The PDK used here is ASAP7 with modified .lib files: the timing, capacitance and power values were changed, while the .lef, .gds and wire RC files are unchanged. All results below are for the modified .lib, and differ from what the original PDK gives.

### src/rtl/uart_tx_serializer_if.sv
// Byte-write handshake between a producer and the UART transmit serializer.
// The producer drives tx_wr/tx_data; the serializer returns tbr (holding register empty).
interface uart_tx_serializer_if;
    logic       tx_wr;
    logic [7:0] tx_data;
    logic       tbr;

    modport master (output tx_wr, output tx_data, input tbr);
    modport slave  (input tx_wr, input tx_data, output tbr);
endinterface

### src/rtl/uart_tx_serializer.sv
// UART transmit serializer: one-entry holding register feeding an LSB-first 8N1 shifter.
// Define UART_TX_PARITY_EN to insert an even-parity bit between the data bits and the stop bit (8E1).
module uart_tx_serializer #(
    parameter int OVERSAMPLE = 16,
    parameter int TCW        = 8
) (
    input  logic                 clk,
    input  logic                 rst,
    input  logic                 baud_tick,
    uart_tx_serializer_if.slave  bus,
    output logic                 txd,
    output logic                 busy,
    output logic                 tx_done
);

`ifdef UART_TX_PARITY_EN
    typedef enum logic [2:0] {
        IDLE   = 3'd0,
        START  = 3'd1,
        DATA   = 3'd2,
        PARITY = 3'd3,
        STOP   = 3'd4
    } state_t;
`else
    typedef enum logic [2:0] {
        IDLE  = 3'd0,
        START = 3'd1,
        DATA  = 3'd2,
        STOP  = 3'd4
    } state_t;
`endif

    localparam logic [TCW-1:0] TICK_LAST = TCW'(OVERSAMPLE - 1);
    localparam logic [TCW-1:0] TICK_ONE  = TCW'(1);

    function automatic logic even_parity(input logic [7:0] data);
        return ^data;
    endfunction

    state_t         state_r, state_n;
    logic [TCW-1:0] tick_cnt_r, tick_cnt_n;
    logic [2:0]     bit_idx_r, bit_idx_n;
    logic [7:0]     shift_r, shift_n;
    logic [7:0]     hold_r, hold_n;
    logic           hold_full_r, hold_full_n;
    logic           txd_r, txd_n;
    logic           tx_done_r, tx_done_n;
    logic           busy_r;
    logic           tbr_r;
    logic           tick_s, adv_s, load_s, wr_acc_s;
`ifdef UART_TX_PARITY_EN
    logic           parity_r, parity_n;
`endif

    // Next-state, bit timing, holding-register and line-level logic.
    always_comb begin
        state_n     = state_r;
        tick_cnt_n  = tick_cnt_r;
        bit_idx_n   = bit_idx_r;
        shift_n     = shift_r;
        hold_n      = hold_r;
        hold_full_n = hold_full_r;
        txd_n       = txd_r;
        tx_done_n   = 1'b0;
        load_s      = 1'b0;
        adv_s       = 1'b0;
`ifdef UART_TX_PARITY_EN
        parity_n    = parity_r;
`endif
        wr_acc_s = bus.tx_wr && tbr_r;
        tick_s   = baud_tick && (state_r != IDLE);

        if (tick_s) begin
            if (tick_cnt_r == TICK_LAST) begin
                tick_cnt_n = '0;
                adv_s      = 1'b1;
            end else begin
                tick_cnt_n = tick_cnt_r + TICK_ONE;
            end
        end else begin
            tick_cnt_n = tick_cnt_r;
        end

        case (state_r)
            IDLE: begin
                txd_n  = 1'b1;
                load_s = hold_full_r;
            end
            START: begin
                if (adv_s) begin
                    state_n = DATA;
                    txd_n   = shift_r[0];
                end else begin
                    txd_n   = 1'b0;
                end
            end
            DATA: begin
                if (adv_s) begin
                    shift_n   = {1'b0, shift_r[7:1]};
                    bit_idx_n = bit_idx_r + 3'd1;
                    if (bit_idx_r == 3'd7) begin
`ifdef UART_TX_PARITY_EN
                        state_n = PARITY;
                        txd_n   = parity_r;
`else
                        state_n = STOP;
                        txd_n   = 1'b1;
`endif
                    end else begin
                        txd_n   = shift_r[1];
                    end
                end else begin
                    txd_n = shift_r[0];
                end
            end
`ifdef UART_TX_PARITY_EN
            PARITY: begin
                if (adv_s) begin
                    state_n = STOP;
                    txd_n   = 1'b1;
                end else begin
                    txd_n   = parity_r;
                end
            end
`endif
            STOP: begin
                txd_n = 1'b1;
                if (adv_s) begin
                    tx_done_n = 1'b1;
                    // A waiting byte starts its start bit on this same edge: no idle bit.
                    if (hold_full_r) begin
                        load_s  = 1'b1;
                    end else begin
                        state_n = IDLE;
                    end
                end else begin
                    tx_done_n = 1'b0;
                end
            end
            default: begin
                state_n = IDLE;
                txd_n   = 1'b1;
            end
        endcase

        if (load_s) begin
            shift_n     = hold_r;
            hold_full_n = 1'b0;
            tick_cnt_n  = '0;
            bit_idx_n   = 3'd0;
            state_n     = START;
            txd_n       = 1'b0;
`ifdef UART_TX_PARITY_EN
            parity_n    = even_parity(hold_r);
`endif
        end else if (wr_acc_s) begin
            hold_n      = bus.tx_data;
            hold_full_n = 1'b1;
        end else begin
            hold_n      = hold_r;
        end
    end

    // State and output registers; reset discards any frame and held byte.
    always_ff @(posedge clk) begin
        if (rst) begin
            state_r     <= IDLE;
            tick_cnt_r  <= '0;
            bit_idx_r   <= 3'd0;
            shift_r     <= 8'h00;
            hold_r      <= 8'h00;
            hold_full_r <= 1'b0;
            txd_r       <= 1'b1;
            tx_done_r   <= 1'b0;
            busy_r      <= 1'b0;
            tbr_r       <= 1'b1;
`ifdef UART_TX_PARITY_EN
            parity_r    <= 1'b0;
`endif
        end else begin
            state_r     <= state_n;
            tick_cnt_r  <= tick_cnt_n;
            bit_idx_r   <= bit_idx_n;
            shift_r     <= shift_n;
            hold_r      <= hold_n;
            hold_full_r <= hold_full_n;
            txd_r       <= txd_n;
            tx_done_r   <= tx_done_n;
            busy_r      <= (state_n != IDLE);
            tbr_r       <= ~hold_full_n;
`ifdef UART_TX_PARITY_EN
            parity_r    <= parity_n;
`endif
        end
    end

    assign txd     = txd_r;
    assign busy    = busy_r;
    assign tx_done = tx_done_r;
    assign bus.tbr = tbr_r;

`ifndef UART_TX_PARITY_EN
    // Parity helper only feeds the parity register in the 8E1 build.
    logic unused_parity_s;
    assign unused_parity_s = even_parity(hold_r);
`endif

endmodule

### src/flat_wrapper.sv
// flat-port wrapper written by rule: the top's interface ports become plain ports
module uart_tx_serializer_flat 
#(
    parameter int OVERSAMPLE = 16,
    parameter int TCW        = 8
)
  (clk, rst, baud_tick, txd, busy, tx_done, bus_tx_wr, bus_tx_data, bus_tbr);
  uart_tx_serializer_if bus_i ();
  input  logic clk;
  input  logic rst;
  input  logic baud_tick;
  output logic txd;
  output logic busy;
  output logic tx_done;
  input wire logic [$bits(bus_i.tx_wr)-1:0] bus_tx_wr;
  input wire logic [$bits(bus_i.tx_data)-1:0] bus_tx_data;
  output wire logic [$bits(bus_i.tbr)-1:0] bus_tbr;
  assign bus_i.tx_wr = bus_tx_wr;
  assign bus_i.tx_data = bus_tx_data;
  assign bus_tbr = bus_i.tbr;
  uart_tx_serializer #(.OVERSAMPLE(OVERSAMPLE), .TCW(TCW)) u_core (.clk(clk), .rst(rst), .baud_tick(baud_tick), .bus(bus_i), .txd(txd), .busy(busy), .tx_done(tx_done));
endmodule
### config.mk
export PLATFORM = asap7
export DESIGN_NAME = uart_tx_serializer_flat
export DESIGN_NICKNAME = d
export VERILOG_FILES = /design/src/rtl/uart_tx_serializer_if.sv /design/src/rtl/uart_tx_serializer.sv /design/src/flat_wrapper.sv
export SDC_FILE = /design/constraint.sdc
export NUM_CORES = 1
export LEC_CHECK = 0
export BUFFER_PORTS_ARGS = -buffer_cell BUFx2_ASAP7_75t_R
export CAP_MARGIN = 0
export CORE_MARGIN = 0.75
export CORE_UTILIZATION = 60
export CORNER = WC
export CTS_BUF_LIST = BUFx16f_ASAP7_75t_R
export DETAILED_ROUTE_END_ITERATION = 16
export HOLD_SLACK_MARGIN = 5.0
export PLACE_DENSITY = 0.83
export SLEW_MARGIN = 20
export SYNTH_ARGS = -nofsm -noshare
export SYNTH_HDL_FRONTEND = slang
export SYNTH_SLANG_ARGS = --single-unit
export WC_NLDM_LIB_FILES = /design/modified/asap7sc7p5t_AO_RVT_SS_nldm_211120.lib /design/modified/asap7sc7p5t_INVBUF_RVT_SS_nldm_220122.lib /design/modified/asap7sc7p5t_OA_RVT_SS_nldm_211120.lib /design/modified/asap7sc7p5t_SIMPLE_RVT_SS_nldm_211120.lib /design/modified/asap7sc7p5t_SEQ_RVT_SS_nldm_220123.lib
### constraint.sdc
# times in ps, capacitances in fF
create_clock -name clk -period 1080 [get_ports clk]
set_input_delay 54 -clock clk [delete_from_list [all_inputs] [get_ports clk]]
set_output_delay 54 -clock clk [all_outputs]
set_load 2 [all_outputs]
### asap7_excerpts/config.mk
# From asap7/config.mk (excerpt)
# A value set with ?= is a default, which the design's own settings replace.
export DONT_USE_CELLS          = *x1p*_ASAP7* *xp*_ASAP7*
export DONT_USE_CELLS          += SDF* ICG*
export PLACE_DENSITY ?= 0.60
export MIN_ROUTING_LAYER       ?= M2
export MIN_CLK_ROUTING_LAYER   ?= M4
export MAX_ROUTING_LAYER       ?= M7
### asap7_excerpts/tech.lef
# From asap7/lef/asap7_tech_1x_201209.lef (excerpt)
LAYER M1
  TYPE ROUTING ;
  DIRECTION VERTICAL ;
  PITCH 0.036 ;
  WIDTH 0.018 ;
END M1
LAYER M2
  TYPE ROUTING ;
  DIRECTION HORIZONTAL ;
  WIDTH 0.018 ;
  PITCH 0.045 0.036 ;
END M2
LAYER M3
  TYPE ROUTING ;
  DIRECTION VERTICAL ;
  PITCH 0.036 ;
  WIDTH 0.018 ;
END M3
LAYER M4
  TYPE ROUTING ;
  DIRECTION HORIZONTAL ;
  PITCH 0.048 ;
  WIDTH 0.024 ;
END M4
LAYER M5
  TYPE ROUTING ;
  DIRECTION VERTICAL ;
  PITCH 0.048 ;
  WIDTH 0.024 ;
END M5
LAYER M6
  TYPE ROUTING ;
  DIRECTION HORIZONTAL ;
  PITCH 0.064 ;
  WIDTH 0.032 ;
END M6
LAYER M7
  TYPE ROUTING ;
  DIRECTION VERTICAL ;
  PITCH 0.064 ;
  WIDTH 0.032 ;
  TYPE ROUTING ;
  DIRECTION VERTICAL ;
END M7
# From asap7/lef/asap7sc7p5t_28_R_1x_220121a.lef (excerpt)
SITE asap7sc7p5t
  CLASS CORE ;
  SIZE 0.054 BY 0.270 ;
END asap7sc7p5t
### asap7_excerpts/setRC.tcl
# From asap7/setRC.tcl (excerpt)
# Resistance in kohm and capacitance in fF, per um of wire. Final timing uses extracted values instead.
set_layer_rc -layer M2 -resistance 4.62311E-02 -capacitance 1.84542E-01
set_layer_rc -layer M3 -resistance 3.63251E-02 -capacitance 1.53955E-01
set_layer_rc -layer M4 -resistance 2.03083E-02 -capacitance 1.89434E-01
set_layer_rc -layer M5 -resistance 1.93005E-02 -capacitance 1.71593E-01
set_layer_rc -layer M6 -resistance 1.18619E-02 -capacitance 1.76146E-01
set_layer_rc -layer M7 -resistance 1.25311E-02 -capacitance 1.47030E-01
set_wire_rc -signal -resistance 3.23151E-02 -capacitance 1.73323E-01
set_wire_rc -clock -resistance 5.13971E-02 -capacitance 1.44549E-01
### asap7_excerpts/modified/cells.lib
/* Modified .lib (not the original ASAP7 values) */
/* An excerpt, not the whole library; the values are the modified ones that the flow read. Cells:
   for some kinds of gate, the type with the most instances after synthesis (run 1). Some cells of
   the worst setup path after synthesis (run 1) are included. Some of that path's arcs have their
   delay table, with only the index points near the path's slews and loads. The other tables are
   samples, cut to their first index points. Units and nominal conditions, the same in each file,
   are given once. Other cells, attributes and tables are omitted. */
/* /design/modified/asap7sc7p5t_AO_RVT_SS_nldm_211120.lib (modified) */
library (asap7sc7p5t_AO_RVT_SS_nldm_211120) {
  delay_model : table_lookup;
  capacitive_load_unit (1,ff);
  leakage_power_unit : "1pW";
  time_unit : "1ps";
  voltage_unit : "1V";
  input_threshold_pct_fall : 50;
  input_threshold_pct_rise : 50;
  nom_voltage : 0.63;
  output_threshold_pct_fall : 50;
  output_threshold_pct_rise : 50;
  slew_lower_threshold_pct_fall : 10;
  slew_lower_threshold_pct_rise : 10;
  slew_upper_threshold_pct_fall : 90;
  slew_upper_threshold_pct_rise : 90;
  lu_table_template (delay_template_7x7_x1) {
    variable_1 : input_net_transition;
    variable_2 : total_output_net_capacitance;
  }
  cell (AO21x1_ASAP7_75t_R) {
    area : 0.08748;
    leakage_power () {
      value : 733.962;
    }
    pin (Y) {
      direction : output;
      function : "(A1 * A2) + (B)";
    }
    pin (A1) {
      direction : input;
      capacitance : 0.349864;
    }
    pin (A2) {
      direction : input;
      capacitance : 0.359211;
    }
    pin (B) {
      direction : input;
      capacitance : 0.359816;
    }
  }
  cell (AO31x2_ASAP7_75t_R) {
    area : 0.23328;
    pin (Y) {
      direction : output;
      function : "(A1 * A2 * A3) + (B)";
      timing () {
        related_pin : "A3";
        timing_sense : positive_unate;
        timing_type : combinational;
        cell_fall (delay_template_7x7_x1) {
          index_1 ("10, 20");
          index_2 ("1.44, 2.88");
          values ( \
            "34.9873, 40.2135", \
            "37.8913, 43.1099" \
          );
        }
      }
    }
    pin (A1) {
      direction : input;
      capacitance : 0.696898;
    }
    pin (A2) {
      direction : input;
      capacitance : 0.647503;
    }
    pin (A3) {
      direction : input;
      capacitance : 0.64116;
    }
    pin (B) {
      direction : input;
      capacitance : 0.58427;
    }
  }
}
/* /design/modified/asap7sc7p5t_INVBUF_RVT_SS_nldm_220122.lib (modified) */
library (asap7sc7p5t_INVBUF_RVT_SS_nldm_211120) {
  lu_table_template (delay_template_7x7_x1) {
    variable_1 : input_net_transition;
    variable_2 : total_output_net_capacitance;
  }
  cell (BUFx2_ASAP7_75t_R) {
    area : 0.0729;
    leakage_power () {
      value : 1112.68;
    }
    pin (Y) {
      direction : output;
      function : "A";
    }
    pin (A) {
      direction : input;
      capacitance : 0.379875;
    }
  }
  cell (BUFx3_ASAP7_75t_R) {
    area : 0.08748;
    pin (Y) {
      direction : output;
      function : "A";
      timing () {
        related_pin : "A";
        timing_sense : positive_unate;
        timing_type : combinational;
        cell_rise (delay_template_7x7_x1) {
          index_1 ("10, 20, 40");
          index_2 ("2.88, 5.76, 11.52");
          values ( \
            "32.0296, 39.9404, 54.8709", \
            "36.435, 44.3348, 59.2602", \
            "44.3982, 52.2626, 67.1773" \
          );
        }
      }
    }
    pin (A) {
      direction : input;
      capacitance : 0.44078;
    }
  }
  cell (INVx1_ASAP7_75t_R) {
    area : 0.04374;
    leakage_power () {
      value : 572.798;
    }
    pin (Y) {
      direction : output;
      function : "!A";
      timing () {
        related_pin : "A";
        timing_sense : negative_unate;
        timing_type : combinational;
        cell_rise (delay_template_7x7_x1) {
          index_1 ("5, 10");
          index_2 ("0.72, 1.44, 2.88");
          values ( \
            "10.8303, 15.9394, 26.0278", \
            "12.759, 17.9034, 28.0033" \
          );
        }
      }
    }
    pin (A) {
      direction : input;
      capacitance : 0.4688;
    }
  }
}
/* /design/modified/asap7sc7p5t_OA_RVT_SS_nldm_211120.lib (modified) */
library (asap7sc7p5t_OA_RVT_SS_nldm_211120) {
  lu_table_template (delay_template_7x7_x1) {
    variable_1 : input_net_transition;
    variable_2 : total_output_net_capacitance;
  }
  power_lut_template (power_template_7x7_x1) {
    variable_1 : input_transition_time;
    variable_2 : total_output_net_capacitance;
  }
  cell (OA211x2_ASAP7_75t_R) {
    area : 0.11664;
    leakage_power () {
      value : 1571.3;
    }
    pin (Y) {
      direction : output;
      function : "(A1 * B * C) + (A2 * B * C)";
      timing () {
        related_pin : "A1";
        timing_sense : positive_unate;
        timing_type : combinational;
        cell_rise (delay_template_7x7_x1) {
          index_1 ("5, 10, 20");
          index_2 ("1.44, 2.88, 5.76");
          values ( \
            "40.4823, 47.4635, 59.1495", \
            "41.9669, 48.931, 60.6311", \
            "45.1355, 52.1199, 63.7996" \
          );
        }
      }
      internal_power () {
        related_pin : "C";
        when : "(!A1 * A2 * B)";
        rise_power (power_template_7x7_x1) {
          index_1 ("5, 10");
          index_2 ("1.44, 2.88");
          values ( \
            "0.116805, 0.119866", \
            "0.116256, 0.119326" \
          );
        }
      }
    }
    pin (A1) {
      direction : input;
      capacitance : 0.37559;
    }
    pin (A2) {
      direction : input;
      capacitance : 0.399564;
    }
    pin (B) {
      direction : input;
      capacitance : 0.302902;
    }
    pin (C) {
      direction : input;
      capacitance : 0.311379;
    }
  }
}
/* /design/modified/asap7sc7p5t_SIMPLE_RVT_SS_nldm_211120.lib (modified) */
library (asap7sc7p5t_SIMPLE_RVT_SS_nldm_211120) {
  lu_table_template (delay_template_7x7_x1) {
    variable_1 : input_net_transition;
    variable_2 : total_output_net_capacitance;
  }
  power_lut_template (power_template_7x7_x1) {
    variable_1 : input_transition_time;
    variable_2 : total_output_net_capacitance;
  }
  cell (AND3x1_ASAP7_75t_R) {
    area : 0.08748;
    leakage_power () {
      value : 723.744;
    }
    pin (Y) {
      direction : output;
      function : "(A * B * C)";
      timing () {
        related_pin : "A";
        timing_sense : positive_unate;
        timing_type : combinational;
        cell_rise (delay_template_7x7_x1) {
          index_1 ("10, 20, 40, 80");
          index_2 ("0.72, 1.44, 2.88");
          values ( \
            "42.3166, 49.6909, 62.5968", \
            "45.8448, 53.2408, 66.1377", \
            "53.2288, 60.6015, 73.4881", \
            "64.5802, 72.1545, 85.4105" \
          );
        }
      }
    }
    pin (A) {
      direction : input;
      capacitance : 0.422474;
    }
    pin (B) {
      direction : input;
      capacitance : 0.393572;
    }
    pin (C) {
      direction : input;
      capacitance : 0.392964;
    }
  }
  cell (NAND2x1_ASAP7_75t_R) {
    area : 0.08748;
    leakage_power () {
      value : 469.154;
    }
    pin (Y) {
      direction : output;
      function : "(!A) + (!B)";
      timing () {
        related_pin : "A";
        timing_sense : negative_unate;
        timing_type : combinational;
        cell_rise (delay_template_7x7_x1) {
          index_1 ("10, 20");
          index_2 ("0.72, 1.44, 2.88");
          values ( \
            "18.9325, 24.388, 35.0222", \
            "22.9641, 28.3865, 39.021" \
          );
        }
      }
      internal_power () {
        related_pin : "B";
        rise_power (power_template_7x7_x1) {
          index_1 ("5, 10, 20");
          index_2 ("0.72, 1.44");
          values ( \
            "0.181156, 0.186822", \
            "0.173716, 0.180811", \
            "0.167938, 0.171765" \
          );
        }
      }
    }
    pin (A) {
      direction : input;
      capacitance : 0.675176;
    }
    pin (B) {
      direction : input;
      capacitance : 0.674844;
    }
  }
  cell (NOR2x1_ASAP7_75t_R) {
    area : 0.08748;
    leakage_power () {
      value : 1027.92;
    }
    pin (Y) {
      direction : output;
      function : "(!A * !B)";
      timing () {
        related_pin : "A";
        timing_sense : negative_unate;
        timing_type : combinational;
        cell_rise (delay_template_7x7_x1) {
          index_1 ("5, 10, 20");
          index_2 ("0.72, 1.44, 2.88");
          values ( \
            "13.108, 17.4791, 26.1259", \
            "14.6422, 19.0457, 27.728", \
            "17.2981, 21.7345, 30.4696" \
          );
        }
      }
    }
    pin (A) {
      direction : input;
      capacitance : 0.836782;
    }
    pin (B) {
      direction : input;
      capacitance : 0.850532;
    }
  }
  cell (OR3x1_ASAP7_75t_R) {
    area : 0.08748;
    leakage_power () {
      value : 781.131;
    }
    pin (Y) {
      direction : output;
      function : "(A) + (B) + (C)";
      timing () {
        related_pin : "A";
        timing_sense : positive_unate;
        timing_type : combinational;
        cell_rise (delay_template_7x7_x1) {
          index_1 ("5, 10");
          index_2 ("0.72, 1.44, 2.88");
          values ( \
            "16.5557, 20.7498, 28.7867", \
            "18.0566, 22.2713, 30.346" \
          );
        }
      }
    }
    pin (A) {
      direction : input;
      capacitance : 0.571146;
    }
    pin (B) {
      direction : input;
      capacitance : 0.531339;
    }
    pin (C) {
      direction : input;
      capacitance : 0.531881;
    }
  }
  cell (XOR2x2_ASAP7_75t_R) {
    area : 0.16038;
    leakage_power () {
      value : 3028.21;
    }
    pin (Y) {
      direction : output;
      function : "(A * !B) + (!A * B)";
      timing () {
        related_pin : "A";
        timing_sense : positive_unate;
        timing_type : combinational;
        when : "!B";
        cell_rise (delay_template_7x7_x1) {
          index_1 ("5, 10");
          index_2 ("1.44, 2.88");
          values ( \
            "33.6925, 39.92", \
            "35.1781, 41.3923" \
          );
        }
      }
    }
    pin (A) {
      direction : input;
      capacitance : 0.728639;
    }
    pin (B) {
      direction : input;
      capacitance : 0.774994;
    }
  }
}
/* /design/modified/asap7sc7p5t_SEQ_RVT_SS_nldm_220123.lib (modified) */
library (asap7sc7p5t_SEQ_RVT_SS_nldm_220123) {
  lu_table_template (delay_template_7x7) {
    variable_1 : input_net_transition;
    variable_2 : total_output_net_capacitance;
  }
  power_lut_template (passive_power_template_7x1) {
    variable_1 : input_transition_time;
  }
  cell (DFFHQNx1_ASAP7_75t_R) {
    area : 0.2916;
    leakage_power () {
      value : 2550.07;
    }
    pin (QN) {
      direction : output;
      function : "IQN";
      timing () {
        related_pin : "CLK";
        timing_sense : non_unate;
        timing_type : rising_edge;
        cell_fall (delay_template_7x7) {
          index_1 ("5, 10");
          index_2 ("1.44, 2.88, 5.76, 11.52");
          values ( \
            "84.2041, 98.459, 119.212, 153.219", \
            "86.1755, 100.445, 121.204, 155.205" \
          );
        }
      }
    }
    pin (CLK) {
      direction : input;
      capacitance : 0.366243;
      internal_power () {
        when : "(!D * !QN)";
        fall_power (passive_power_template_7x1) {
          index_1 ("5, 10");
          values ( \
            "0.609258, 0.606419" \
          );
        }
      }
    }
    pin (D) {
      direction : input;
      capacitance : 0.430275;
    }
    ff (IQN,IQNN) {
      clocked_on : "CLK";
      next_state : "!D";
    }
  }
}
(results with the modified .lib)
# Yosys cells after proc, flatten, opt, wreduce, memory -nomap -nowiden
# Cells that the tools add are included.
[totals]
in_bits = 12
output_inout_bits = 4
elab_cells = 56
ff_bits = 35
[op_classes]
n_reduce_logical = 12
eq_ne = 5
muxes = 24
addsub = 2
bitwise = 3
[op_table]
columns = ["cell", "n"]
rows = [
  ["8-bit 2-to-1 mux", 4],
  ["3-bit 2-to-1 mux", 6],
  ["3-bit case mux with 4 select lines", 1],
  ["1-bit 2-to-1 mux", 11],
  ["8-bit by 1-bit adder with 8-bit output, second input constant", 1],
  ["8-bit by 4-bit == test with 1-bit output, second input constant", 1],
  ["3-bit == test, second input constant", 2],
  ["2-bit AND reduction", 3],
  ["3-bit nonzero test", 2],
  ["1-bit case mux with 2 select lines", 2],
  ["2-bit nonzero test", 2],
  ["2-bit OR reduction", 2],
  ["3-bit by 1-bit adder with 3-bit output, second input constant", 1],
  ["3-bit by 1-bit == test with 1-bit output, second input constant", 1],
  ["3-bit by 2-bit == test with 1-bit output, second input constant", 1],
  ["3-bit logical NOT", 1],
  ["1-bit NOT", 3],
  ["1-bit logical AND", 2],
]

# Depth between registers and ports, before layout
# Gate-level depths: netlist (run 1).
[logic_depth]
depth_word = 7
ltp_mapped = 9
mapped_depth_nobuf = 5

# Worst setup path after synthesis (run 1)
# Ideal clock, no wire load.
[synth_timing]
kind = "register to register"
from = "reg u_core.tick_cnt_r[5]"
to = "reg u_core.tick_cnt_r[5]"
n_path_buf = 2
period_less_slack_ps = 440.5
setup_ps = 30.4
stages_incl_launch_ff = 8
arrival_ps = 410.1
required_ps = 1049.6
setup_slack_ps = 639.5
cell_sequence = "DFFHQNx1 -> AND5x2 -> AO31x2 -> NAND2x1 -> AND2x2 -> BUFx3 -> AND3x1 -> BUFx2"
[synth_between]
elab_chain_len = 6
word_cells_on_any_way = 8
cone_classes = "add/sub (1); eq/ne (1); mux (5); reduce/logical (1)"
[synth_lines]
columns = ["element", "line_no", "text"]
rows = [
  ["start, declared", "uart_tx_serializer.sv:41", "logic [TCW-1:0] tick_cnt_r, tick_cnt_n;"],
  ["start signal, assigned", "uart_tx_serializer.sv:182", "tick_cnt_r <= tick_cnt_n;"],
  ["8-bit by 4-bit == test with 1-bit output", "uart_tx_serializer.sv:74", "if (tick_cnt_r == TICK_LAST) begin"],
  ["1-bit 2-to-1 mux", "uart_tx_serializer.sv:74", ""],
  ["1-bit 2-to-1 mux", "uart_tx_serializer.sv:73", "if (tick_s) begin"],
  ["1-bit 2-to-1 mux", "uart_tx_serializer.sv:128", "if (adv_s) begin"],
  ["1-bit case mux with 2 select lines", "uart_tx_serializer.sv:84", "case (state_r)"],
  ["2-bit OR reduction (no line)", "--", ""],
]
# Several ways; a longest one is shown, not always the timed one.
# A chain may end at the register's enable or synchronous reset.

# Worst setup path after layout (run 1)
[layout_timing]
from = "reg u_core.tick_cnt_r[4]"
to = "reg u_core.tick_cnt_r[6]"
# The elaborated chain is that of the path after synthesis.

# The excerpt's cells in the synthesized netlist (run 1)
[synth_cells_by_type]
columns = ["cell_type", "n", "area_um2"]
rows = [
  ["DFFHQNx1", 35, 10.206],
  ["INVx1", 22, 0.962],
  ["OA211x2", 17, 1.983],
  ["NAND2x1", 17, 1.487],
  ["OR3x1", 15, 1.312],
  ["NOR2x1", 14, 1.225],
  ["BUFx2", 12, 0.875],
  ["AND3x1", 11, 0.962],
  ["BUFx3", 8, 0.700],
  ["AO21x1", 6, 0.525],
  ["XOR2x2", 2, 0.321],
  ["AO31x2", 1, 0.233],
  ["types not in the excerpt (15)", 50, 5.847],
  ["all cells", 210, 26.638],
]

# Cell delays on the worst setup path before layout (run 1)
# Ideal clock, no wire load.
[synth_launch]
kind = "register to register"
launch_clk_at_ps = 0.0
[synth_arcs]
columns = ["cell_type", "pins", "edge_in_out", "in_slew_ps", "fanout", "load_fF", "cell_delay_ps"]
rows = [
  ["DFFHQNx1", "CLK to QN", "rise to fall", 0.0, 5, 3.36, 100.0],
  ["AND5x2", "B to Y", "fall to fall", 64.8, 1, 0.64, 67.5],
  ["AO31x2", "A3 to Y", "fall to fall", 16.8, 5, 2.04, 39.1],
  ["NAND2x1", "A to Y", "fall to rise", 19.2, 8, 2.69, 37.3],
  ["AND2x2", "B to Y", "rise to rise", 55.4, 2, 0.83, 50.8],
  ["BUFx3", "A to Y", "rise to rise", 19.8, 10, 3.82, 38.9],
  ["AND3x1", "A to Y", "rise to rise", 29.0, 1, 0.38, 45.7],
  ["BUFx2", "A to Y", "rise to rise", 19.9, 1, 0.43, 30.9],
]
[synth_capture]
arrival_ps = 410.1
required_ps = 1049.6
setup_slack_ps = 639.5

(results with the modified .lib)
==> results.txt, run 1 <==
----------------------------------------------------
[Cells and area]
  Antenna diode count ... 0
  Multi-input combinational cell area ... between 10 and 15 µm²
  Ratio of cells with drive above 1 in the final layout ... 33.66%
  Synth-to-layout area growth ... 5.199%
  Number of standard cells in the layout, taps in and fillers out ... ~250
  FF+latch area ... about 10 µm²
  Final core utilization ... between 60% and 70%
  Final layout net count ... between 200 and 250
  # fillers ... approximately 210

[Route]
  Post-detailed-route DRC marker count ... 0
  Vias per inst ... ~6.3
  Wirelength, routed ... ~370 µm
  Wire length per cell ... about 1.4 µm
  Count of TritonRoute iterations in the first routing pass ... 2
  Number of violations reported at the end of detailed-routing iteration 0 ... 24
  Number of nets with antenna violations after routing ... 0
  Total via count in the routed design ... 1593

[Setup path]
  Worst R2R End ... u_core.tick_cnt_r[6]$_SDFFE_PP0P_
  R2r startpoint ... u_core.tick_cnt_r[4]$_SDFFE_PP0P_
  Category of the worst setup path launch point ... flip-flop
  Largest fanout on the critical path ... 17
  Worst-case register-to-register setup slack ... ~570 ps
  Type of the worst setup path ... reg2reg
  Worst r2r path cells ... 5
  Worst Setup End Kind ... flip-flop
  Worst setup path end ... u_core.tick_cnt_r[6]$_SDFFE_PP0P_
  Crit. Startpoint ... u_core.tick_cnt_r[4]$_SDFFE_PP0P_
  Critical path arrival ... around 550 ps
  Critical path required time ... between 1000 and 1500 ps

[Pwr]
  Sw power ... between 10 and 15 µW
  Leakage power of the design ... 241.7 nW
  Total power ... about 96 µW
  Relative contribution of the clock network to total power ... around 45%
  Portion of total power attributed to sequential cells ... between 40% and 50%
  Net switching share of the total power ... between 10% and 20%
  Power per Cell Area ... 3421 nW/µm²
  Proportion of power drawn by combinational gates ... just under 8%
  Maximum ir drop on the vdd rail ... 0.0009426 V
  Int Power ... 81.03 µW

[CTS]
  CTS tree ... built
  TritonCTS sink count ... 35
  Quantity of hold-fixing buffers added after cts ... 0
  Clk slew on worst S/H paths ... 15 ps
  Count of cells resized by post-cts repair ... 0
  Post-CTS setup buffer count ... 0
  Clk Latency, worst-skew pair ... between 60 and 70 ps
  Clock H-tree levels ... 2
  Number of buffers added by the clock tree synthesis step ... 5
  Maximum clock insertion buffer count ... 2
  Buffer cell driving the clock tree root ... BUFx16f_ASAP7_75t_R

[Run]
  Reported max-cap violation count ... 0

[Global routing]
  Total congestion overflow ... 0
  Largest net degree at the start of global routing ... 19
  Gr usage total ... 7.515%
  Wire length of the first global-routing pass ... about 640 µm
  Vias in the first global route ... about 1600

[Synthesis]
  Number of distinct library cells after synthesis ... 27
  Portion of the post-synthesis area used by sequential elements ... between 30% and 40%
  Area of the mapped netlist ... ~27 µm²
  Synthesis Warnings ... 1
  Average footprint of a synthesized cell ... ~0.13 µm²
  Mapped Cells ... 210
  Synthesized netlist net count ... 222
  Flops & latches, synth ... 35

[Place]
  Routability congestion estimate from global placement ... 0.4990
  Post-placement worst setup slack ... ~570 ps
  Total half-perimeter wirelength after legalization and detailed placement ... between 200 and 300 µm
  Cell count after placement ... roughly 250
  Port Buf Inserts ... 15

[Floorplan]
  Standard-cell row count ... 24
  Full die area ... approximately 67 µm²
  Placeable Area ... about 43 µm²
  Initial Util ... 61.89%
  Die span in y ... roughly 8.2 µm
  IO Pins ... 16
  Die boundary width ... 8.163 µm

[STA]
  Setup Skew ... between 2 and 2.5 ps
  Count of endpoints failing hold in the final timing report ... 0
  Post-route setup slack ... 566.8 ps
  Timing-limited maximum frequency ... slightly below 2 GHz
  Final worst path period need ... 513.2 ps
  Total Neg Setup Slack ... 0 ps
  Unrepaired setup endpoints after global routing ... no
  Fin. max-slew vios ... 0
  Slew at the pin closest to its max-slew limit ... 212.5 ps
  Slew HR ... 33.60%
  Final clock period utilization by the worst path ... a little under half
  Final Setup Violations ... 0

[Min path]
  Hold Crit Class ... in2reg

[Outcome]
  Outcome ... complete, no violations

----------------------------------------------------
## cell type report
class,count,share of cell area [%]
Sequential cell,35,36.42
Multi-Input combinational cell,125,45.01
Tap cell,48,4.995
Clock inverter,3,0.5203
Clock buffer,5,5.723
Timing Repair Buffer,15,3.902
Inverter,22,3.434
## through the flow
step,hold WS [ps],cell area (µm²)
global route,23.89,28.02
finish,21.84,28.02
detailed placement,88.98,26.27
floorplan,44.41,26.64
global placement,89.46,26.27
CTS,22.04,28.02
## layout by cell type, fill, tap and decap left out, types with 6 or more instances in the layout
| master | synthesis | routed |
|---|---|---|
| AND2x2_ASAP7_75t_R | 10 | 10 |
| AND3x1_ASAP7_75t_R | 11 | 11 |
| AO21x1_ASAP7_75t_R | 6 | 6 |
| BUFx2_ASAP7_75t_R | 12 | 15 |
| DFFHQNx1_ASAP7_75t_R | 35 | 35 |
| INVx1_ASAP7_75t_R | 22 | 24 |
| NAND2x1_ASAP7_75t_R | 17 | 17 |
| NOR2x1_ASAP7_75t_R | 14 | 14 |
| OA211x2_ASAP7_75t_R | 17 | 17 |
| OA21x2_ASAP7_75t_R | 11 | 11 |
| OR3x1_ASAP7_75t_R | 15 | 15 |
## critical path, cell delays in order (launching register included)
cell and delay [ps]:
DFFHQNx1_ASAP7_75t_R 115, AND5x2_ASAP7_75t_R 69, AO31x2_ASAP7_75t_R 40, NAND2x1_ASAP7_75t_R 104
AND2x2_ASAP7_75t_R 102, AND3x1_ASAP7_75t_R 58
## layer usage
metal | vias to the layer above | track usage [%] | routed length [µm] | share of wire, %
M3 | 56 | 14.78 | 179 | 49
M5 | 0 | 2.939 | 13 | 3.6
M4 | 18 | 3.224 | 24 | 6.6
M7 | - | 0 | 0 | 0
M6 | 0 | 0 | 0 | 0
M2 | 845 | 15.77 | 147 | 40
M1 | 674 | - | - | -
## state kept, by name (all words and copies together) (netlist names)
register,count
u_core.tick_cnt_r,8
u_core.state_r,3
u_core.bus.tbr,1
u_core.tx_done,1
u_core.hold_r,8
u_core.bit_idx_r,3
u_core.txd,1
u_core.shift_r,8
u_core.busy,1
u_core.hold_full_r,1
## power groups by stage
stage	Clock [mW]	Sequential, mW	Combinational [mW]
after floorplan	0	0.0465	0.00867
after global placement	0	0.0466	0.00738
after detailed placement	0	0.0466	0.00752
after CTS	0.0430	0.0456	0.00757
after global routing	0.0441	0.0457	0.00796
final	0.0427	0.0456	0.00755
## cell families after synthesis
group | after synthesis | share of synthesized area [%]
AO/OA/AOI/OAI | 42 | 17.79
XOR/XNOR | 3 | 1.806
buffers and inverters | 50 | 14.34
flip-flops | 35 | 38.31
AND/OR/NAND/NOR | 80 | 27.75
## worst min path at each step
stage / from / slack (ps) / cells after the start / endpoint
after detailed placement: rst / 89 / 2 / u_core.shift_r[7]$_SDFFE_PP0P_
after CTS: rst / 22 / 2 / u_core.shift_r[7]$_SDFFE_PP0P_
after global placement: rst / 89 / 2 / u_core.busy$_SDFF_PP0_
after global routing: rst / 24 / 2 / u_core.shift_r[7]$_SDFFE_PP0P_
final: rst / 22 / 2 / u_core.shift_r[7]$_SDFFE_PP0P_
after floorplan: rst / 44 / 1 / u_core.busy$_SDFF_PP0_
## Yosys cell counts
cell type	number	area [µm²]
INVx1_ASAP7_75t_R	22	0.9623
BUFx12f_ASAP7_75t_R	1	0.2624
OR5x1_ASAP7_75t_R	1	0.1166
NOR3x1_ASAP7_75t_R	1	0.1604
BUFx3_ASAP7_75t_R	8	0.6998
OAI22x1_ASAP7_75t_R	1	0.1458
NOR2x1_ASAP7_75t_R	14	1.225
OA211x2_ASAP7_75t_R	17	1.983
XNOR2x2_ASAP7_75t_R	1	0.1604
AO21x1_ASAP7_75t_R	6	0.5249
AND3x2_ASAP7_75t_R	1	0.1021
DFFHQNx1_ASAP7_75t_R	35	10.21
OAI21x1_ASAP7_75t_R	3	0.3499
BUFx6f_ASAP7_75t_R	7	1.021
OR2x2_ASAP7_75t_R	4	0.3499
AND2x2_ASAP7_75t_R	10	0.8748
BUFx2_ASAP7_75t_R	12	0.8748
OR4x1_ASAP7_75t_R	5	0.5103
AO221x1_ASAP7_75t_R	1	0.1458
AOI21x1_ASAP7_75t_R	2	0.2333
XOR2x2_ASAP7_75t_R	2	0.3208
OA21x2_ASAP7_75t_R	11	1.123
AND5x2_ASAP7_75t_R	1	0.2916
AO31x2_ASAP7_75t_R	1	0.2333
NAND2x1_ASAP7_75t_R	17	1.487
AND3x1_ASAP7_75t_R	11	0.9623
OR3x1_ASAP7_75t_R	15	1.312
Power figures use the tool's default switching activity.
==> run 2, diff against run 1 <==
Settings changed: CORE_UTILIZATION 60 to 54, PLACE_DENSITY 0.83 to 0.8.
Clock period 1080 ps to 450 ps, I/O delays scaled along.
(results with the modified .lib)
==> results.txt, run 2 (synthesized netlist as in run 1, its figures left out) <==
----------------------------------------------------
[Route]
  Wire length per cell ... 1.346 µm (was 1.447 µm)
  Number of nets with antenna violations after routing ... 0 (unchanged)
  Amount of wire on M3 after detailed routing ... 166 µm (was 179 µm)
  Count of TritonRoute iterations in the first routing pass ... 3 (was 2)
  Post-detailed-route DRC marker count ... 0 (unchanged)
  Total via count in the routed design ... 1655 (was 1593)
  Post-route M2 wirelength ... 155 µm (was 147 µm)
  Wirelength, routed ... 358 µm (was 366 µm)
  Number of violations reported at the end of detailed-routing iteration 0 ... 19 (was 24)
  Vias per inst ... 6.222 (was 6.296)
  Detailed-routed wire length on M4 ... 24 µm (unchanged)

[Cells and area]
  Most frequent standard cell in the layout excluding fill and tap cells ... DFFHQNx1_ASAP7_75t_R (unchanged)
  Number of standard cells in the layout, taps in and fillers out ... 266 (was 253)
  Registers with the most flip-flops ... u_core.hold_r (8), u_core.shift_r (8), u_core.tick_cnt_r (8) (unchanged)
  Ratio of cells with drive above 1 in the final layout ... 37.50% (was 33.66%)
  Antenna diode count ... 0 (unchanged)
  Final layout net count ... 227 (was 216)
  Synth-to-layout area growth ... 11.22% (was 5.199%)
  Leading cell types in the layout, fill and taps excluded ... DFFHQNx1_ASAP7_75t_R, INVx1_ASAP7_75t_R, NAND2x1_ASAP7_75t_R, OA211x2_ASAP7_75t_R, BUFx2_ASAP7_75t_R (was DFFHQNx1_ASAP7_75t_R, INVx1_ASAP7_75t_R, NAND2x1_ASAP7_75t_R, OA211x2_ASAP7_75t_R)
  Final Instance Area ... 29.63 µm² (was 28.02 µm²)

[Floorplan]
  Die boundary width ... 8.523 µm (was 8.163 µm)
  Die span in y ... 8.523 µm (was 8.163 µm)
  Full die area ... 72.64 µm² (was 66.63 µm²)
  IO Pins ... 16 (unchanged)
  Standard-cell row count ... 25 (was 24)
  Placeable Area ... 47.02 µm² (was 43.04 µm²)
  Initial Util ... 56.65% (was 61.89%)

[Place]
  Routability congestion estimate from global placement ... 0.4928 (was 0.4990)
  Cell count after placement ... 257 (was 245)
  Placed cell areas ... 27.79 µm² (was 26.27 µm²)
  Port Buf Inserts ... 15 (unchanged)
  Total half-perimeter wirelength after legalization and detailed placement ... 253.9 µm (was 270.7 µm)

[Global routing]
  Gr usage total ... 6.694% (was 7.515%)
  Wire length of the first global-routing pass ... 600 µm (was 637 µm)
  Total congestion overflow ... 0 (unchanged)
  Largest net degree at the start of global routing ... 19 (unchanged)
  Vias in the first global route ... 1512 (was 1552)

[CTS]
  TritonCTS sink count ... 35 (unchanged)
  Buffer cell driving the clock tree root ... BUFx16f_ASAP7_75t_R (unchanged)
  Number of buffers added by the clock tree synthesis step ... 5 (unchanged)
  Maximum clock insertion buffer count ... 2 (unchanged)
  Clk slew on worst S/H paths ... 15 ps (about the same)
  Clock H-tree levels ... 2 (unchanged)
  Clk Latency, worst-skew pair ... 62 ps (about the same)
  Post-CTS setup buffer count ... 0 (unchanged)
  CTS tree ... built (unchanged)

[STA]
  Count of endpoints failing hold in the final timing report ... 0 (unchanged)
  Unrepaired setup endpoints after global routing ... no (unchanged)
  Timing-limited maximum frequency ... 2.318 GHz (was 1.948 GHz)
  Setup Skew ... 2.742 ps (was 2.443 ps)
  Final Setup Violations ... 0 (unchanged)
  Fin. max-slew vios ... 0 (unchanged)
  Final Hold Slack ... 14.12 ps (was 21.84 ps)
  Slew HR ... 69.66% (was 33.60%)
  Final worst path period need ... 431.5 ps (was 513.2 ps)
  Total Neg Setup Slack ... 0 ps (unchanged)
  Slew at the pin closest to its max-slew limit ... 97.10 ps (was 212.5 ps)
  Final clock period utilization by the worst path ... 95.88% (was 47.52%)

[Pwr]
  Leakage power of the design ... 266.7 nW (was 241.7 nW)
  Power per Cell Area ... 7826 nW/µm² (was 3421 nW/µm²)
  Sw power ... 35.12 µW (was 14.61 µW)
  Relative contribution of the clock network to total power ... 44.2% (was 44.6%)
  Maximum ir drop on the vdd rail ... 0.002675 V (was 0.0009426 V)
  Int Power ... 196.5 µW (was 81.03 µW)
  Net switching share of the total power ... 15.15% (was 15.24%)
  Proportion of power drawn by combinational gates ... 8.7% (was 7.9%)
  Portion of total power attributed to sequential cells ... 47.1% (was 47.6%)

[Run]
  Reported max-cap violation count ... 0 (unchanged)

[Setup path]
  Critical path required time ... 505 ps (was 1119 ps)
  Type of the worst setup path ... reg2reg (unchanged)
  Category of the worst setup path launch point ... flip-flop (unchanged)
  Worst Setup End Kind ... flip-flop (unchanged)
  Critical path arrival ... 487 ps (was 553 ps)
  Largest fanout on the critical path ... 11 (was 17)

[Outcome]
  Outcome ... complete, no violations (unchanged)

[Min path]
  Hold Crit Class ... in2reg (unchanged)

----------------------------------------------------
## run 2: area by class of cell
cell class / instances / area (µm²)
Multi-Input combinational cell: 125 / 12.61
Timing Repair Buffer: 26 / 2.624
Tap cell: 50 / 1.458
Clock inverter: 3 / 0.1604
Clock buffer: 5 / 1.604
Sequential cell: 35 / 10.21
Fill cell: 251 / 17.39
Inverter: 22 / 0.9623
## run 2: power groups by stage
stage	Combinational, mW	Sequential (mW)	Clock (mW)
global route	0.0214	0.109	0.106
global placement	0.0200	0.112	0
detailed placement	0.0201	0.112	0
floorplan	0.0206	0.111	0
CTS	0.0202	0.109	0.104
finish	0.0202	0.109	0.103
## run 2: final timing paths
kind | slack (ps) | to | cells after the start | startpoint
setup / recovery | 19 | u_core.shift_r[3]$_SDFFE_PP0P_ | 6 | u_core.state_r[0]$_SDFF_PP0_
hold / removal | 14 | u_core.bus.tbr$_SDFF_PP1_ | 3 | bus_tx_wr
setup reg to reg | 19 | u_core.shift_r[3]$_SDFFE_PP0P_ | 6 | u_core.state_r[0]$_SDFF_PP0_
hold reg to reg | 95 | u_core.shift_r[7]$_SDFFE_PP0P_ | 2 | u_core.shift_r[7]$_SDFFE_PP0P_
## run 2: metal layers
layer  track usage, %  share of wire (%)  vias up
M1                  -                  -      696
M2              15.87                 43      878
M3              12.10                 46       69
M4              1.954                6.7       12
M5              2.859                3.1        0
M6                  0                  0        0
M7                  0                  0        -
## run 2: metrics by stage
step                worst slack (ps)  power (mW)  utilization (%)
finish                         18.54      0.2319            63.01
global route                   6.697      0.2366            63.01
CTS                            21.00      0.2330            63.01
detailed placement             22.90      0.1316            59.10
global placement               27.85      0.1315            59.10
floorplan                      9.527      0.1320                -
## run 2: worst max-delay path, stage by stage, from the launching register on
cell,delay [ps]
DFFHQNx1_ASAP7_75t_R,103
AND3x2_ASAP7_75t_R,61
OR3x1_ASAP7_75t_R,69
BUFx6f_ASAP7_75t_R,55
OR3x1_ASAP7_75t_R,39
OA211x2_ASAP7_75t_R,56
OA21x2_ASAP7_75t_R,40
## run 2: what timing repair did
| item | CTS | global route |
|---|---|---|
| hold endpoints to repair | 2 | 0 |
| hold buffers | 1 | 0 |
| resized for setup | 0 | 0 |
==> run 3, diff against run 2 <==
Settings changed: CORE_UTILIZATION 54 to 59, PLACE_DENSITY 0.8 to 0.82.
Clock period 450 ps to 399 ps, I/O delays scaled along.
(results with the modified .lib)
==> results.txt, run 3 (synthesized netlist as in run 1, its figures left out) <==
----------------------------------------------------
[CTS]
  Clock H-tree levels ... 2 (unchanged)
  Number of buffers added by the clock tree synthesis step ... 5 (unchanged)
  CTS tree ... built (unchanged)
  Clk slew on worst S/H paths ... 15 ps (about the same)
  Buffer cell driving the clock tree root ... BUFx16f_ASAP7_75t_R (unchanged)
  Maximum clock insertion buffer count ... 2 (unchanged)
  TritonCTS sink count ... 35 (unchanged)
  Clk Latency, worst-skew pair ... 62 ps (about the same)

[Global routing]
  M2 Track Usage GR ... 18.25% (was 15.87%)
  Largest net degree at the start of global routing ... 18 (was 19)
  Grt M3 use ... 20.00% (was 12.10%)
  Total congestion overflow ... 0 (unchanged)
  Vias in the first global route ... 1830 (was 1512)
  Wire length of the first global-routing pass ... 779 µm (was 600 µm)
  M4 Resource Use GR ... 2.829% (was 1.954%)
  Most utilized layer in the global route result ... M3 (was M2)
  Gr usage total ... 9.161% (was 6.694%)

[Route]
  Vias per inst ... 6.532 (was 6.222)
  Total via count in the routed design ... 1842 (was 1655)
  Post-detailed-route DRC marker count ... 0 (unchanged)
  Number of violations reported at the end of detailed-routing iteration 0 ... 34 (was 19)
  Count of TritonRoute iterations in the first routing pass ... 3 (unchanged)
  Wire length per cell ... 1.663 µm (was 1.346 µm)
  Number of nets with antenna violations after routing ... 0 (unchanged)
  Wirelength, routed ... 469 µm (was 358 µm)

[Setup path]
  Maximum single-stage delay on the critical path ... 92 ps (was 103 ps)
  Type of the worst setup path ... reg2reg (unchanged)
  Largest fanout on the critical path ... 7 (was 11)
  Buf/Inv on CP ... 1 (unchanged)
  Gate family responsible for the most delay along the worst path ... simple AND/OR/NAND/NOR gates (unchanged)
  Ordered list of cells on the worst path ... OR4x1 -> OR3x2 -> BUFx6f -> OR3x1 -> OA211x2 -> OA21x2 (was AND3x2 -> OR3x1 -> BUFx6f -> OR3x1 -> OA211x2 -> OA21x2)
  Critical path arrival ... 462 ps (was 487 ps)
  Critical path required time ... 455 ps (was 505 ps)
  Slowest cell on the critical path ... DFFHQNx1_ASAP7_75t_R (unchanged)
  Category of the worst setup path launch point ... flip-flop (unchanged)
  Worst Setup End Kind ... flip-flop (unchanged)

[Cells and area]
  # fillers ... 199 (was 251)
  FF+latch area ... 10.21 µm² (unchanged)
  Synth-to-layout area growth ... 21.35% (was 11.22%)
  Ratio of cells with drive above 1 in the final layout ... 43.59% (was 37.50%)
  Leading cell types in the layout, fill and taps excluded ... DFFHQNx1_ASAP7_75t_R, BUFx6f_ASAP7_75t_R, INVx1_ASAP7_75t_R, OA211x2_ASAP7_75t_R (was DFFHQNx1_ASAP7_75t_R, INVx1_ASAP7_75t_R, NAND2x1_ASAP7_75t_R, OA211x2_ASAP7_75t_R, BUFx2_ASAP7_75t_R)
  Registers with the most flip-flops ... u_core.hold_r (8), u_core.shift_r (8), u_core.tick_cnt_r (8) (unchanged)
  Final layout net count ... 246 (was 227)
  Number of standard cells in the layout, taps in and fillers out ... 282 (was 266)
  Most frequent standard cell in the layout excluding fill and tap cells ... DFFHQNx1_ASAP7_75t_R (unchanged)
  Antenna diode count ... 0 (unchanged)
  Multi-input combinational cell area ... 12.92 µm² (was 12.61 µm²)
  Final core utilization ... 74.50% (was 63.01%)
  Final Instance Area ... 32.32 µm² (was 29.63 µm²)

[Floorplan]
  Placeable Area ... 43.39 µm² (was 47.02 µm²)
  Initial Util ... 61.39% (was 56.65%)
  IO Pins ... 16 (unchanged)
  Die boundary width ... 8.219 µm (was 8.523 µm)
  Standard-cell row count ... 24 (was 25)
  Die span in y ... 8.219 µm (was 8.523 µm)
  Full die area ... 67.55 µm² (was 72.64 µm²)

[Outcome]
  Violations in the final reports ... setup timing
  Outcome ... complete, but fails checks (was complete, no violations)

[Place]
  Routability congestion estimate from global placement ... 0.5305 (was 0.4928)
  Port Buf Inserts ... 15 (unchanged)
  Cell count after placement ... 266 (was 257)
  Total half-perimeter wirelength after legalization and detailed placement ... 305.5 µm (was 253.9 µm)
  Placed cell areas ... 29.45 µm² (was 27.79 µm²)

[STA]
  Slew at the pin closest to its max-slew limit ... 73.44 ps (was 97.10 ps)
  Final Hold Slack ... 10.72 ps (was 14.12 ps)
  Total Neg Setup Slack ... -87.02 ps (was 0 ps)
  Timing-limited maximum frequency ... 2.464 GHz (was 2.318 GHz)
  Fin. max-slew vios ... 0 (unchanged)
  Final Setup Violations ... 19 (was 0)
  Unrepaired setup endpoints after global routing ... yes (was no)
  Setup Skew ... 2.618 ps (was 2.742 ps)
  Slew HR ... 77.05% (was 69.66%)
  Post-route setup slack ... -6.814 ps (was 18.54 ps)
  Final clock period utilization by the worst path ... 101.7% (was 95.88%)
  Final worst path period need ... 405.8 ps (was 431.5 ps)
  Count of endpoints failing hold in the final timing report ... 0 (unchanged)

[Pwr]
  Power per Cell Area ... 8285 nW/µm² (was 7826 nW/µm²)
  Leakage power of the design ... 311.9 nW (was 266.7 nW)
  Maximum ir drop on the vdd rail ... 0.003199 V (was 0.002675 V)

[Min path]
  Hold Crit Class ... in2reg (unchanged)

[Run]
  Reported max-cap violation count ... 0 (unchanged)

----------------------------------------------------
## run 3: area by class of cell
class                   count  area share, %
well taps                  48          4.330
flip-flops and latches     35          31.57
clock inverters             2         0.3608
repair buffers             43          15.79
inverters                  22          3.022
multi-input cells         127          39.96
clock buffers               5          4.962
## run 3: path summary, 6_finish.rpt
check	start	endpoint	slack (ps)	cells past startpoint
setup / recovery	u_core.tick_cnt_r[2]$_SDFFE_PP0P_	u_core.shift_r[6]$_SDFFE_PP0P_	-7	6
hold / removal	bus_tx_wr	u_core.bus.tbr$_SDFF_PP1_	11	3
setup reg to reg	u_core.tick_cnt_r[2]$_SDFFE_PP0P_	u_core.shift_r[6]$_SDFFE_PP0P_	-7	6
hold reg to reg	u_core.shift_r[7]$_SDFFE_PP0P_	u_core.shift_r[7]$_SDFFE_PP0P_	108	2
## run 3: metrics by stage
stage,power (mW),setup slack (ps)
after floorplan,0.1499,-36.39
after global placement,0.1525,-13.61
after detailed placement,0.1530,-24.32
after CTS,0.2681,-0.6712
after global routing,0.2724,-17.04
final,0.2678,-6.814
## run 3: metal layers
metal	share of wire, %	vias up	wire (µm)
M4	7.9	18	37
M7	0	-	0
M6	0	0	0
M2	36	990	170
M1	-	736	-
M3	53	98	247
M5	3.0	0	14
## run 3: worst reg2reg max path, stage delays in order, from the launching register on
cell	delay [ps]
DFFHQNx1_ASAP7_75t_R	92
OR4x1_ASAP7_75t_R	63
OR3x2_ASAP7_75t_R	61
BUFx6f_ASAP7_75t_R	45
OR3x1_ASAP7_75t_R	40
OA211x2_ASAP7_75t_R	60
OA21x2_ASAP7_75t_R	39
## run 3: power by group
group	internal, mW	total [mW]	switching [mW]
sequential	0.121	0.123	0.00244
combinational	0.0178	0.0296	0.0115
clock	0.0881	0.115	0.0271
total	0.226	0.268	0.0411
## run 3: repair_timing
item | CTS | global route
setup buffers | 6 | 0
hold buffers | 1 | 0
resized for setup | 2 | 0
pin swaps | 19 | 11
endpoints found under the hold margin | 2 | 0
cloned | 1 | 1
endpoints found under the setup margin | 18 | 26
